`src/rtl/bus_arbiter_if.sv`:
```
// -----------------------------------------------------------------------------
// bus_arbiter_if
// Request/grant bundle between the bus-request stages and one bus_arbiter.
//   req          requester -> arbiter, one level-sensitive bit per requester
//   grant        arbiter -> requester, one-hot-or-zero, registered
//   owner        arbiter -> requester, index of grant holder (valid when busy)
//   busy         arbiter -> requester, high while any grant bit is high
//   timeout_evt  arbiter -> requester, one-cycle pulse on a timeout revoke
// Modports: master = arbiter side, slave = requester side.
// -----------------------------------------------------------------------------
interface bus_arbiter_if #(
  parameter int NUM_REQ = 3,
  parameter int OWNER_W = 2
);
  logic [NUM_REQ-1:0] req;
  logic [NUM_REQ-1:0] grant;
  logic [OWNER_W-1:0] owner;
  logic               busy;
  logic               timeout_evt;

  modport master (
    input  req,
    output grant,
    output owner,
    output busy,
    output timeout_evt
  );

  modport slave (
    output req,
    input  grant,
    input  owner,
    input  busy,
    input  timeout_evt
  );
endinterface

```
`src/rtl/bus_arbiter.sv`:
```
// -----------------------------------------------------------------------------
// bus_arbiter
// Round-robin arbiter for one shared register bus (read or write bus).
// Requester 0 = Firewire, 1 = Ethernet, 2 = PS EMIO. Ownership is held until
// the owner drops its request or, while someone else waits, until TIMEOUT
// grant cycles have elapsed. Every change of owner passes through one idle
// gap cycle so the old owner sees its grant drop before a new owner drives.
// Ports:
//   sysclk  system clock, rising edge
//   reset   asynchronous, active-low reset
//   arb     bus_arbiter_if.master (req in; grant/owner/busy/timeout_evt out)
// -----------------------------------------------------------------------------
module bus_arbiter #(
  parameter int          NUM_REQ = 3,
  parameter int          OWNER_W = 2,
  parameter logic [15:0] TIMEOUT = 16'd1024
) (
  input logic           sysclk,
  input logic           reset,
  bus_arbiter_if.master arb
);

  typedef enum logic [1:0] {
    ST_IDLE  = 2'd0,
    ST_GRANT = 2'd1,
    ST_GAP   = 2'd2
  } state_t;

  // After reset the search starts just past the top index, so index 0 wins first.
  localparam logic [OWNER_W-1:0] LAST_INIT = OWNER_W'(NUM_REQ - 1);

  state_t             state_r;
  logic [15:0]        hold_cnt_r;
  logic [OWNER_W-1:0] last_owner_r;
  logic [OWNER_W-1:0] owner_r;
  logic [NUM_REQ-1:0] grant_r;
  logic               busy_r;
  logic               timeout_evt_r;

  logic               win_valid_s;
  logic [OWNER_W-1:0] win_idx_s;
  logic [NUM_REQ-1:0] owner_mask_s;
  logic               owner_req_s;
  logic               contender_s;
  logic               timeout_hit_s;

  // One-hot decode; indices >= NUM_REQ decode to all zeros.
  function automatic logic [NUM_REQ-1:0] onehot(input logic [OWNER_W-1:0] idx);
    logic [NUM_REQ-1:0] vec;
    vec = '0;
    for (int k = 0; k < NUM_REQ; k++) begin
      vec[k] = (idx == OWNER_W'(k));
    end
    return vec;
  endfunction

  // Round-robin winner: smallest distance past last_owner among active requests.
  always_comb begin : winner_search
    int dist_s;
    int best_s;
    win_valid_s = 1'b0;
    win_idx_s   = '0;
    dist_s      = 0;
    best_s      = NUM_REQ;
    for (int j = 0; j < NUM_REQ; j++) begin
      dist_s = (j + NUM_REQ - 1 - int'(last_owner_r)) % NUM_REQ;
      if (arb.req[j] && (dist_s < best_s)) begin
        best_s      = dist_s;
        win_idx_s   = OWNER_W'(j);
        win_valid_s = 1'b1;
      end else begin
        best_s = best_s;
      end
    end
  end

  // Owner release / contender / timeout qualifiers for the ST_GRANT decision.
  always_comb begin
    owner_mask_s  = onehot(owner_r);
    owner_req_s   = |(arb.req & owner_mask_s);
    contender_s   = |(arb.req & ~owner_mask_s);
    if ((TIMEOUT != 16'd0) && (hold_cnt_r == (TIMEOUT - 16'd1)) && contender_s) begin
      timeout_hit_s = 1'b1;
    end else begin
      timeout_hit_s = 1'b0;
    end
  end

  // Arbitration FSM with registered grant/owner/busy/timeout_evt.
  always_ff @(posedge sysclk or negedge reset) begin
    if (!reset) begin
      state_r       <= ST_IDLE;
      hold_cnt_r    <= 16'd0;
      last_owner_r  <= LAST_INIT;
      owner_r       <= '0;
      grant_r       <= '0;
      busy_r        <= 1'b0;
      timeout_evt_r <= 1'b0;
    end else begin
      timeout_evt_r <= 1'b0;
      case (state_r)
        ST_IDLE, ST_GAP: begin
          // The gap arbitrates exactly like idle; it only exists to force
          // one grant-free cycle between owners.
          if (win_valid_s) begin
            grant_r      <= onehot(win_idx_s);
            busy_r       <= 1'b1;
            owner_r      <= win_idx_s;
            last_owner_r <= win_idx_s;
            hold_cnt_r   <= 16'd0;
            state_r      <= ST_GRANT;
          end else begin
            grant_r <= '0;
            busy_r  <= 1'b0;
            state_r <= ST_IDLE;
          end
        end
        ST_GRANT: begin
          if (hold_cnt_r != 16'hFFFF) begin
            hold_cnt_r <= hold_cnt_r + 16'd1;
          end
          // Release takes precedence, so a simultaneous timeout is silent.
          if (!owner_req_s) begin
            grant_r <= '0;
            busy_r  <= 1'b0;
            state_r <= ST_GAP;
          end else if (timeout_hit_s) begin
            grant_r       <= '0;
            busy_r        <= 1'b0;
            timeout_evt_r <= 1'b1;
            state_r       <= ST_GAP;
          end else begin
            state_r <= ST_GRANT;
          end
        end
        default: begin
          grant_r <= '0;
          busy_r  <= 1'b0;
          state_r <= ST_IDLE;
        end
      endcase
    end
  end

  assign arb.grant       = grant_r;
  assign arb.owner       = owner_r;
  assign arb.busy        = busy_r;
  assign arb.timeout_evt = timeout_evt_r;

endmodule

```
`src/flat_wrapper.sv`:
```
// flat-port wrapper written by rule: the top's interface ports become plain ports
module bus_arbiter_flat 
#(
  parameter int          NUM_REQ = 3,
  parameter int          OWNER_W = 2,
  parameter logic [15:0] TIMEOUT = 16'd1024
)
  (sysclk, reset, arb_req, arb_grant, arb_owner, arb_busy, arb_timeout_evt);
  bus_arbiter_if #(.NUM_REQ(NUM_REQ), .OWNER_W(OWNER_W)) arb_i ();
  input logic sysclk;
  input logic reset;
  input wire logic [$bits(arb_i.req)-1:0] arb_req;
  output wire logic [$bits(arb_i.grant)-1:0] arb_grant;
  output wire logic [$bits(arb_i.owner)-1:0] arb_owner;
  output wire logic [$bits(arb_i.busy)-1:0] arb_busy;
  output wire logic [$bits(arb_i.timeout_evt)-1:0] arb_timeout_evt;
  assign arb_i.req = arb_req;
  assign arb_grant = arb_i.grant;
  assign arb_owner = arb_i.owner;
  assign arb_busy = arb_i.busy;
  assign arb_timeout_evt = arb_i.timeout_evt;
  bus_arbiter #(.NUM_REQ(NUM_REQ), .OWNER_W(OWNER_W), .TIMEOUT(TIMEOUT)) u_core (.sysclk(sysclk), .reset(reset), .arb(arb_i));
endmodule
```
`config.mk`:
```
export PLATFORM = ihp-sg13g2
export DESIGN_NAME = bus_arbiter_flat
export DESIGN_NICKNAME = d
export VERILOG_FILES = /design/src/rtl/bus_arbiter_if.sv /design/src/rtl/bus_arbiter.sv /design/src/flat_wrapper.sv
export SDC_FILE = /design/constraint.sdc
export NUM_CORES = 1
export LEC_CHECK = 0
export CAP_MARGIN = 20
export CORE_MARGIN = 22
export CORE_UTILIZATION = 36
export CTS_CLUSTER_DIAMETER = 100
export DETAILED_ROUTE_END_ITERATION = 6
export DONT_BUFFER_PORTS = 1
export GPL_TIMING_DRIVEN = 0
export PLACE_DENSITY = 0.54
export SYNTH_ARGS = -nofsm -noshare
export SYNTH_HDL_FRONTEND = slang
export SYNTH_SLANG_ARGS = --single-unit
```
`constraint.sdc`:
```
create_clock -name sysclk -period 1.6 [get_ports sysclk]
set_input_delay 0.4 -clock sysclk [delete_from_list [all_inputs] [get_ports sysclk]]
set_output_delay 0.4 -clock sysclk [all_outputs]
set_load 0.05 [all_outputs]
```
Yosys cells after proc, flatten, opt, wreduce, memory -nomap -nowiden
Cells that the tools add are included.
- register bits after elaboration: 27
- bits of input ports: 5
- output and inout port bits: 7
- logic and storage cells: 70
- add/sub/neg operators: 4
- divide/modulo/power cells: 3
- order comparisons: 3
- equal/unequal tests: 11
- mux-type cells: 26
- bitwise operators: 3
- reduce and logical (&&, ||, !) cells: 13
- operators by type and width (cell ; count):
    32-bit by 3-bit modulo with 32-bit output (second input constant) ; 3
    32-bit < comparator ; 2
    32-bit 2-to-1 mux ; 2
    32-bit by 3-bit < comparator with 1-bit output (second input constant) ; 1
    16-bit 2-to-1 mux ; 2
    16-bit case mux with 2 select lines ; 1
    16-bit by 1-bit adder with 16-bit output (second input constant) ; 1
    16-bit by 10-bit == test with 1-bit output (second input constant) ; 1
    16-bit inequality test (second input constant) ; 1
    1-bit 2-to-1 mux ; 12
    3-bit 2-to-1 mux ; 3
    3-bit AND ; 2
    2-bit by 1-bit == test with 1-bit output (second input constant) ; 3
    2-bit == test (second input constant) ; 3
    2-bit zero test ; 3
    2-bit 2-to-1 mux ; 3
    3-bit case mux with 2 select lines ; 1
    3-bit OR reduction ; 2
    2-bit by 2-bit subtractor with 3-bit output (first input constant) ; 2
    1-bit logical AND ; 4
    2-bit by 1-bit inequality test with 1-bit output (second input constant) ; 2
    2-bit case mux with 2 select lines ; 1
    3-bit by 2-bit subtractor with 4-bit output (first input constant) ; 1
    3-bit inequality test (second input constant) ; 1
    6 further kinds ; 6

Depth between registers and ports, before layout
Gate-level depths: netlist of run 1.
- depth after elaboration: 14
- gate-level depth with buffers: 7
- mapped depth without buffers: 5

Least setup slack after synthesis of run 1
No wires, ideal clock.
- kind: input to register
- start: input arb_req[2]
- end: register u_core.hold_cnt_r[11]
- setup time: 0.126 ns
- data arrival time: 1.230 ns
- data required time: 1.474 ns
- slack: 0.244 ns
- cell stages on the path: 7
- buffers on the path: 2
- path through: nor3_1 or2_1 buf_1 nand4_1 and2_1 buf_4 o21ai_1
- longest elaborated chain between the ends: 4
- ends and longest elaborated chain (what ; line ; text):
    start, declared ; flat_wrapper.sv:12 ; input wire logic [$bits(arb_i.req)-1:0] arb_req;
    1-bit logical AND ; bus_arbiter.sv:67 ; if (arb.req[j] && (dist_s < best_s)) begin
    1-bit 2-to-1 mux ; bus_arbiter.sv:67 ;
    2-bit by 1-bit inequality test with 1-bit output (no source line) ; n/a ;
    3-bit AND reduction (no source line) ; n/a ;
    end signal, assigned ; bus_arbiter.sv:120 ; hold_cnt_r <= hold_cnt_r + 16'd1;
    end, declared ; bus_arbiter.sv:33 ; logic [15:0] hold_cnt_r;
Every way passes these cells.
A chain may end at the register's enable or synchronous reset.

Worst setup path after layout of run 1
- start: register u_core.hold_cnt_r[3]
- end: register u_core.hold_cnt_r[0]
- longest elaborated chain between the ends: 3
- ends and longest elaborated chain (what ; line ; text):
    16-bit inequality test ; bus_arbiter.sv:119 ; if (hold_cnt_r != 16'hFFFF) begin
    2-bit by 1-bit inequality test with 1-bit output (no source line) ; n/a ;
    3-bit AND reduction (no source line) ; n/a ;
Every way passes these cells.

==> reports/metrics.cfg, run 1 <==
[status]
status = finished clean

[cells_and_area]
fillCellCount = 459
finalNetCount = 181
stdcell_count = 176
area_delta_synth_final_pct = 4.40
drive_above_1_share_pct = 3.98
final_core_util_pct = 38.2
multi_input_area_um2 = 1150
seqCellArea_um2 = 1270
diodes = 0

[global_routing]
grt_max_degree = 27
grt.total_usage_pct = 3.99
grt_pass1_wl_um = 7250
antenna_found_initial = 0
grt_pass1_vias = 1179
overflow = 0

[pwr]
peakVddDrop_uv = 6680
leakagePower_uw = 0.276
p_per_area_nw_per_um2 = 771
power_uw = 2060

[cts]
cts_setup_buffers = 1
clk_latency_ps = 190
path_clk_slew_ps = 50
cts_hold_buf = 0
cts_buffers = 5
cts.sinks = 26
cts_resized = 0
cts_tree = done
htreeDepth = 2
clock-root-buffer = buf_4
cts.path.max_buffers = 2

[routing]
wl_metal4_um = 113
detail-route-antenna-nets = 0
avgViaCountPerCell = 6.98
dr.pass1.iters = 4
detail_route.iter0.violations = 69
wl_metal2_um = 2360
drc = 0
routed-wl-metal3_um = 2010
vias = 1229
wl_per_cell_um = 25.5
drt_wl_total_um = 4490

[synth]
yosysWarnings = 1
synth_top_area_share_pct = 49.9
synth.avg_cell_area_um2 = 15.5
synth_area_leader_cell = dfrbpq_1
synthFlopType = dfrbpq_1
synth_nets = 170
ys_seq_elements = 26
synth_cell_types = 24
syn_area_um2 = 2550
ys_top_cells_by_count = dfrbpq_1 (26), nand2_1 (17), a21oi_1 (16), o21ai_1 (16), inv_1 (14)
synthesis.instances = 165
yosysMostFrequentCell = dfrbpq_1
ys_seq_area_share_pct = 49.9
ys_top_cells_by_area = dfrbpq_1 (50%), a21oi_1 (5.7%), o21ai_1 (5.7%)

[sta]
fin_tns_setup_ps = 0
relSlewSlack_pct = 86.8
finalHoldViolCount = 0
tightest_slew_ps = 332
max_freq_ghz = 0.713
maxSlewViolCount = 0
rsz0062_at_grt = no
min_period_ps = 1400
setup_viol_count_final = 0
drv_fanout = 0
period_share_pct = 87.6
fin_skew_ps = 4.48

[floorplanning]
nWellTaps = 0
core_area_um2 = 6990
ios = 12
die_x_um = 128
dieArea_um2 = 16400
die_y_um = 128
row_count = 22
start_util_pct = 36.6

[worst_hold_path]
hp-class = input port to async pin

[placed_design]
gp_congestion = 0.457
portBuffers = 0
hpwlAfterDp_um = 3380
dp.cells = 168

[worst_setup_path]
cp-start-kind = flop
r2r_setup_slack_ps = 200
crit_arrival_ps = 1470
worstPathRequired_ps = 1670
crit_type = flop to flop
worstReg2RegEnd = u_core.hold_cnt_r[0]
r2r_start = u_core.hold_cnt_r[3]
r2r.worst_path.cells = 6
critPathCaptureType = flop
cp_max_fo = 6

[run]
drv_cap = 0

-- cell families after synthesis --
kind of cell,after synthesis,share of synthesized area [%]
buffers and inverters,20,4.97
AOI/OAI and AO/OA,41,15.4
xor gates and xnor gates,3,1.70
DFF,26,49.9
and+or+nand+nor,72,25.9
muxes,3,2.13
-- final cells by class --
type	count	share of cell area, %
Inverter	14	2.86
Timing Repair Buffer	4	1.09
Clock buffer	5	2.72
Buffer	6	1.90
Multi-Input combinational cell	119	43.3
Sequential cell	26	47.8
Clock inverter	2	0.408
-- critical path: stages, from the launching register on --
cell	delay [ps]
dfrbpq_1	230
nand4_1	310
nor4_2	240
nand4_1	210
and2_1	120
buf_4	90
a21oi_1	80
-- registers in the layout, indices dropped and copies added, names as in the netlist --
register	flops
u_core.arb.busy	1
u_core.state_r	2
u_core.arb.owner	2
u_core.arb.timeout_evt	1
u_core.last_owner_r	1
u_core.arb.grant	3
u_core.hold_cnt_r	16
-- metrics by stage --
stage / setup slack [ps] / hold WS [ps] / cell area [um2]
detailed placement: -15.5 / 322 / 2580
floorplan: 244 / 289 / 2550
global placement: -35.7 / 310 / 2550
CTS: 204 / 305 / 2670
finish: 198 / 300 / 2670
global route: 85.1 / 289 / 2670
-- placed cells by master (no fill, tap or decap), drive strengths merged --
cell,Yosys,layout
dfrbpq,26,26
nand2,17,17
inv,14,16
o21ai,16,16
a21oi,16,16
buf,6,15
nor2,9,9
nand3,7,7
a22oi,6,6
nand4,6,6
nor2b,5,5
and2,5,5
nor3,5,5
nor4,5,5
or2,4,4
nand2b,4,4
mux2,3,3
or4,3,3
xnor2,3,3
a21o,3,3
and3,1,1
and4,1,1
-- where the power goes --
| part | switching [uW] | internal (uW) |
|---|---|---|
| registers | 201 | 1110 |
| clock network | 138 | 119 |
| logic | 291 | 192 |
-- per-layer routing --
| metal | vias up | part of all wire, % | GRT usage, % |
|---|---|---|---|
| Metal1 | 623 | - | - |
| Metal5 | - | 0.045 | 0 |
| Metal2 | 576 | 53 | 10.0 |
| Metal4 | 2 | 2.5 | 0 |
| Metal3 | 28 | 45 | 6.40 |
-- worst max path at each step --
stage,start,to,slack (ps),cells after the start
2_1_floorplan,arb_req[2],u_core.hold_cnt_r[11],240,7
3_3_place_gp,arb_req[2],u_core.hold_cnt_r[11],-40,7
3_5_place_dp,u_core.hold_cnt_r[0],u_core.hold_cnt_r[0],-20,6
4_1_cts,u_core.hold_cnt_r[0],u_core.hold_cnt_r[0],200,6
5_1_grt,u_core.hold_cnt_r[0],u_core.hold_cnt_r[11],90,6
6_report,u_core.hold_cnt_r[3],u_core.hold_cnt_r[0],200,6
Power figures use the tool's default switching activity.
==> run 2, diff against run 1 <==
--- a/config.mk
+++ b/config.mk
@@ -8,10 +8,10 @@
 export CAP_MARGIN = 20
 export CORE_MARGIN = 22
-export CORE_UTILIZATION = 36
+export CORE_UTILIZATION = 60
 export CTS_CLUSTER_DIAMETER = 100
 export DETAILED_ROUTE_END_ITERATION = 6
 export DONT_BUFFER_PORTS = 1
 export GPL_TIMING_DRIVEN = 0
-export PLACE_DENSITY = 0.54
+export PLACE_DENSITY = 0.82
 export SYNTH_ARGS = -nofsm -noshare
 export SYNTH_HDL_FRONTEND = slang
==> constraint.sdc (replaced) <==
create_clock -name sysclk -period 1.6 [get_ports sysclk]
set_input_delay 0.24 -clock sysclk [delete_from_list [all_inputs] [get_ports sysclk]]
set_output_delay 0.24 -clock sysclk [all_outputs]
set_load 0.05 [all_outputs]
==> run 2 against run 1 <==
Die area shrank 27%. Hold slack lost 170 ps. Clock skew grew 7.8 ps. Global-route usage grew 1.3 points. Clock power shrank 21%.
==> reports/metrics.cfg, run 2 (synthesis results as in run 1) <==
[global_routing]
grt_max_degree = 27
grt_pass1_wl_um = 7320
grt_pass1_vias = 1208
overflow = 0
antenna_found_initial = 0
grt.total_usage_pct = 5.28

[worst_setup_path]
cp_common_cell = nand4_1
crit_arrival_ps = 1540
critPathCaptureType = flop
cp_max_fo = 6
cp-start-kind = flop
max_stage_delay_ps = 310
r2r_start = u_core.hold_cnt_r[2]
crit_path_cell_trace = nand4_1 > nor4_2 > nand4_1 > and2_1 > buf_4 > o21ai_1
r2r_setup_slack_ps = 150
r2r.worst_path.cells = 6
worstPathRequired_ps = 1680
worstReg2RegEnd = u_core.hold_cnt_r[11]
crit_slowest_cell = nand4_1
crit_end = u_core.hold_cnt_r[11]
crit_start = u_core.hold_cnt_r[2]
crit_type = flop to flop

[sta]
maxSlewViolCount = 0
relSlewSlack_pct = 87.3
rsz0062_at_grt = no
drv_fanout = 0
setup_viol_count_final = 0
max_freq_ghz = 0.688
period_share_pct = 90.8
min_period_ps = 1450
fin_skew_ps = 12.3
finalHoldViolCount = 0
tightest_slew_ps = 319

[cts]
path_clk_slew_ps = 80
cts.path.max_buffers = 2
htreeDepth = 2
cts_hold_buf = 0
cts_resized = 0
cts.sinks = 26
clock-root-buffer = buf_2
cts_buffers = 5
clk_latency_ps = 200
cts_tree = done

[floorplanning]
start_util_pct = 61.4
dieArea_um2 = 11900
core_area_um2 = 4160
ios = 12
row_count = 17
nWellTaps = 0
die_y_um = 109
die_x_um = 109

[cells_and_area]
area_delta_synth_final_pct = 4.26
final_cell_mix = dfrbpq_1 (26), nand2_1 (17), inv_1 (16), o21ai_1 (16), a21oi_1 (16)
final_core_util_pct = 64.0
layout_commonest_cell = dfrbpq_1
largest_register_ff_count = 16
fillCellCount = 222
finalNetCount = 183
regMostFlops = u_core.hold_cnt_r
stdcell_count = 178
drive_above_1_share_pct = 5.06
diodes = 0

[routing]
detail-route-antenna-nets = 0
drt_wl_total_um = 4390
detail_route.iter0.violations = 141
avgViaCountPerCell = 7.00
dr.pass1.iters = 4
vias = 1246
wl_per_cell_um = 24.6
drc = 0

[worst_hold_path]
hp-class = input port to async pin

[pwr]
leakagePower_uw = 0.102
p_per_area_nw_per_um2 = 747
peakVddDrop_uv = 5620

[placed_design]
hpwlAfterDp_um = 3180
dp.cells = 168
portBuffers = 0
gp_congestion = 0.497

[run]
drv_cap = 0

[status]
status = finished clean

[run 2: cell type report]
class	count	area, um2	share of cell area, %
Buffer	6	50.8	1.91
Clock buffer	5	45.4	1.70
Clock inverter	2	10.9	0.409
Inverter	14	76.2	2.86
Multi-Input combinational cell	119	1150	43.3
Sequential cell	26	1270	47.8
Timing Repair Buffer	6	52.6	1.98
[run 2: critical path, delay by kind of cell, from the launching register on]
| kind | cells | cell delay (ps) |
|---|---|---|
| compound gates | 1 | 80 |
| buf+inv | 1 | 90 |
| flops | 1 | 250 |
| simple gates | 4 | 910 |
[run 2: stage by stage]
| step | setup WS [ps] | total power (uW) | setup TNS [ps] | instance area [um2] | hold slack (ps) |
|---|---|---|---|---|---|
| after floorplan | 268 | 1650 | 0 | 2550 | 289 |
| after global placement | 0.894 | 1760 | 0 | 2550 | 305 |
| after detailed placement | -26.4 | 1800 | -124 | 2580 | 316 |
| after CTS | 195 | 1990 | 0 | 2660 | 130 |
| after global routing | 23.7 | 2100 | 0 | 2660 | 106 |
| final | 147 | 1990 | 0 | 2660 | 127 |
[run 2: routing by layer]
| layer | track usage [%] | wire, um |
|---|---|---|
| Metal5 | 0 | 0 |
| Metal4 | 0 | 200 |
| Metal3 | 7.73 | 1890 |
| Metal2 | 14.3 | 2300 |
[run 2: power by group]
part	total [uW]	switching (uW)	internal, uW
clock network	204	137	67.0
registers	1300	197	1110
logic	482	290	192
[run 2: how the worst min path moves through the flow]
stage / to / depth (start not counted) / startpoint
floorplan: u_core.hold_cnt_r[14] / 2 / u_core.hold_cnt_r[14]
global placement: u_core.hold_cnt_r[1] / 2 / u_core.hold_cnt_r[1]
detailed placement: u_core.hold_cnt_r[1] / 2 / u_core.hold_cnt_r[1]
CTS: u_core.hold_cnt_r[13] / 0 / reset
global route: u_core.hold_cnt_r[13] / 0 / reset
finish: u_core.hold_cnt_r[13] / 0 / reset
[run 2: what timing repair did]
| item | CTS | global route |
|---|---|---|
| hold endpoints to repair | 0 | 0 |
| setup buffers | 3 | 0 |
| endpoints found under the setup margin | 6 | 0 |
==> run 3, diff against run 2 <==
Settings changed: CORE_UTILIZATION 60 to 55, PLACE_DENSITY 0.82 to 0.76, SLEW_MARGIN set to 20.
==> run 3 against run 2 <==
Worst setup slack improved by 4.6 ps. First-iteration DRC count decreased by 19%. Count of clock-buffer cells in the layout unchanged. Cell count decreased by 0.56%. Combinational power decreased by 2%. Hold slack got worse by 6.7 ps. Non-clock buffer count decreased by 1. Global-route usage decreased by 0.20 points. Clock power decreased by 2%. Routed wire length decreased by 2.4%. Total power decreased by 0.22%.
==> reports/metrics.cfg, run 3 (synthesis results as in run 1) <==
[worst_hold_path]
hp-class = input port to async pin

[pwr]
power_uw = 1980
p_per_area_nw_per_um2 = 750
p_clk_share_pct = 10.1
p_sw_share_pct = 31.2
switchingPower_uw = 618
leakagePower_uw = 0.116
pwr-share-seq_pct = 66.0
combPwrFrac_pct = 23.9
internal_power_uw = 1370
peakVddDrop_uv = 3590

[routing]
drt_wl_total_um = 4280
vias = 1196
drc = 0
dr.pass1.iters = 4
detail-route-antenna-nets = 0
detail_route.iter0.violations = 114
avgViaCountPerCell = 6.76
wl_per_cell_um = 24.2

[floorplanning]
die_y_um = 112
ios = 12
start_util_pct = 58.7
row_count = 17
dieArea_um2 = 12600
die_x_um = 112
core_area_um2 = 4350
nWellTaps = 0

[sta]
relSlewSlack_pct = 86.7
tightest_slew_ps = 335
period_share_pct = 90.6
drv_fanout = 0
setup_viol_count_final = 0
fin_skew_ps = 11.2
finalHoldViolCount = 0
maxSlewViolCount = 0
max_freq_ghz = 0.690
hold-worst-slack_ps = 120
rsz0062_at_grt = no
min_period_ps = 1450

[worst_setup_path]
cp_max_fo = 6
crit_path_cell_trace = nand4_1 > nor4_2 > nand4_1 > and2_1 > buf_4 > a22oi_1
crit_arrival_ps = 1530
cp-start-kind = flop
crit_family = simple AND/OR/NAND/NOR gates
crit_type = flop to flop
cp_common_cell = nand4_1
critPathCaptureType = flop
crit_start = u_core.hold_cnt_r[2]
worstPathRequired_ps = 1680
r2r_start = u_core.hold_cnt_r[2]
max_stage_delay_ps = 330
cp_num_buf_inv = 1
crit_slowest_cell = nand4_1

[placed_design]
portBuffers = 0
gp_congestion = 0.458
hpwlAfterDp_um = 3130

[run]
drv_cap = 0

[cts]
cts_buffers = 5
cts.path.max_buffers = 2
cts_resized = 0
htreeDepth = 2
cts_setup_buffers = 2
cts.sinks = 26
clk_latency_ps = 210
cts_hold_buf = 0
cts_tree = done
path_clk_slew_ps = 80
clock-root-buffer = buf_2

[cells_and_area]
drive_above_1_share_pct = 3.95
layout_commonest_cell = dfrbpq_1
fillCellCount = 234
final_cell_mix = dfrbpq_1 (26), nand2_1 (17), inv_1 (16), o21ai_1 (16), a21oi_1 (16)
seqCellArea_um2 = 1270
multi_input_area_um2 = 1150
finalNetCount = 182
area_delta_synth_final_pct = 3.62
regMostFlops = u_core.hold_cnt_r
largest_register_ff_count = 16
diodes = 0

[global_routing]
overflow = 0
antenna_found_initial = 0
grt.total_usage_pct = 5.08
grt_max_degree = 27
grt_pass1_wl_um = 7050
grt_pass1_vias = 1146

[status]
status = finished clean

[run 3: worst register-to-register path: stages (launching register included)]
cell and delay (ps):
dfrbpq_1 250, nand4_1 330, nor4_2 250, nand4_1 210, and2_1 120, buf_4 90
a22oi_1 80
[run 3: final timing paths]
| path | end | slack, ps | depth (start not counted) |
|---|---|---|---|
| min | u_core.hold_cnt_r[15] | 120 | 0 |
| min in group sysclk | u_core.arb.grant[0] | 190 | 3 |
| max | u_core.hold_cnt_r[7] | 150 | 6 |
| max in group asynchronous | u_core.arb.grant[1] | 1440 | 0 |
| max reg2reg | u_core.hold_cnt_r[7] | 150 | 6 |
| min reg2reg | u_core.hold_cnt_r[14] | 340 | 2 |
[run 3: final cells by class]
class | instances | share of cell area [%]
Buffer | 6 | 1.92
Sequential cell | 26 | 48.1
Clock inverter | 2 | 0.411
Clock buffer | 5 | 1.71
Inverter | 14 | 2.88
Timing Repair Buffer | 5 | 1.37
Multi-Input combinational cell | 119 | 43.6
[run 3: layer usage]
| layer | up-vias | global-route usage, % | wire length (um) |
|---|---|---|---|
| Metal5 | - | 0 | 0 |
| Metal4 | 0 | 0 | 163 |
| Metal3 | 35 | 8.19 | 1930 |
| Metal2 | 544 | 12.7 | 2190 |
| Metal1 | 617 | - | - |
[run 3: power groups by stage]
stage / Clock [uW] / Combinational [uW] / Sequential, uW
6_report: 200 / 474 / 1310
4_1_cts: 203 / 472 / 1310
3_3_place_gp: 0 / 437 / 1320
2_1_floorplan: 0 / 365 / 1290
5_1_grt: 226 / 538 / 1330
3_5_place_dp: 0 / 470 / 1330
[run 3: through the flow]
step           TNS [ps]  area [um2]  setup slack, ps  std cells  util, %
2_1_floorplan         0        2550              268        165        -
3_3_place_gp      -76.6        2550            -18.9        165     58.7
3_5_place_dp       -285        2580            -66.8        168     59.2
4_1_cts               0        2650              148        177     60.9
5_1_grt               0        2650             24.4        177     60.9
6_report              0        2650              151        177     60.9
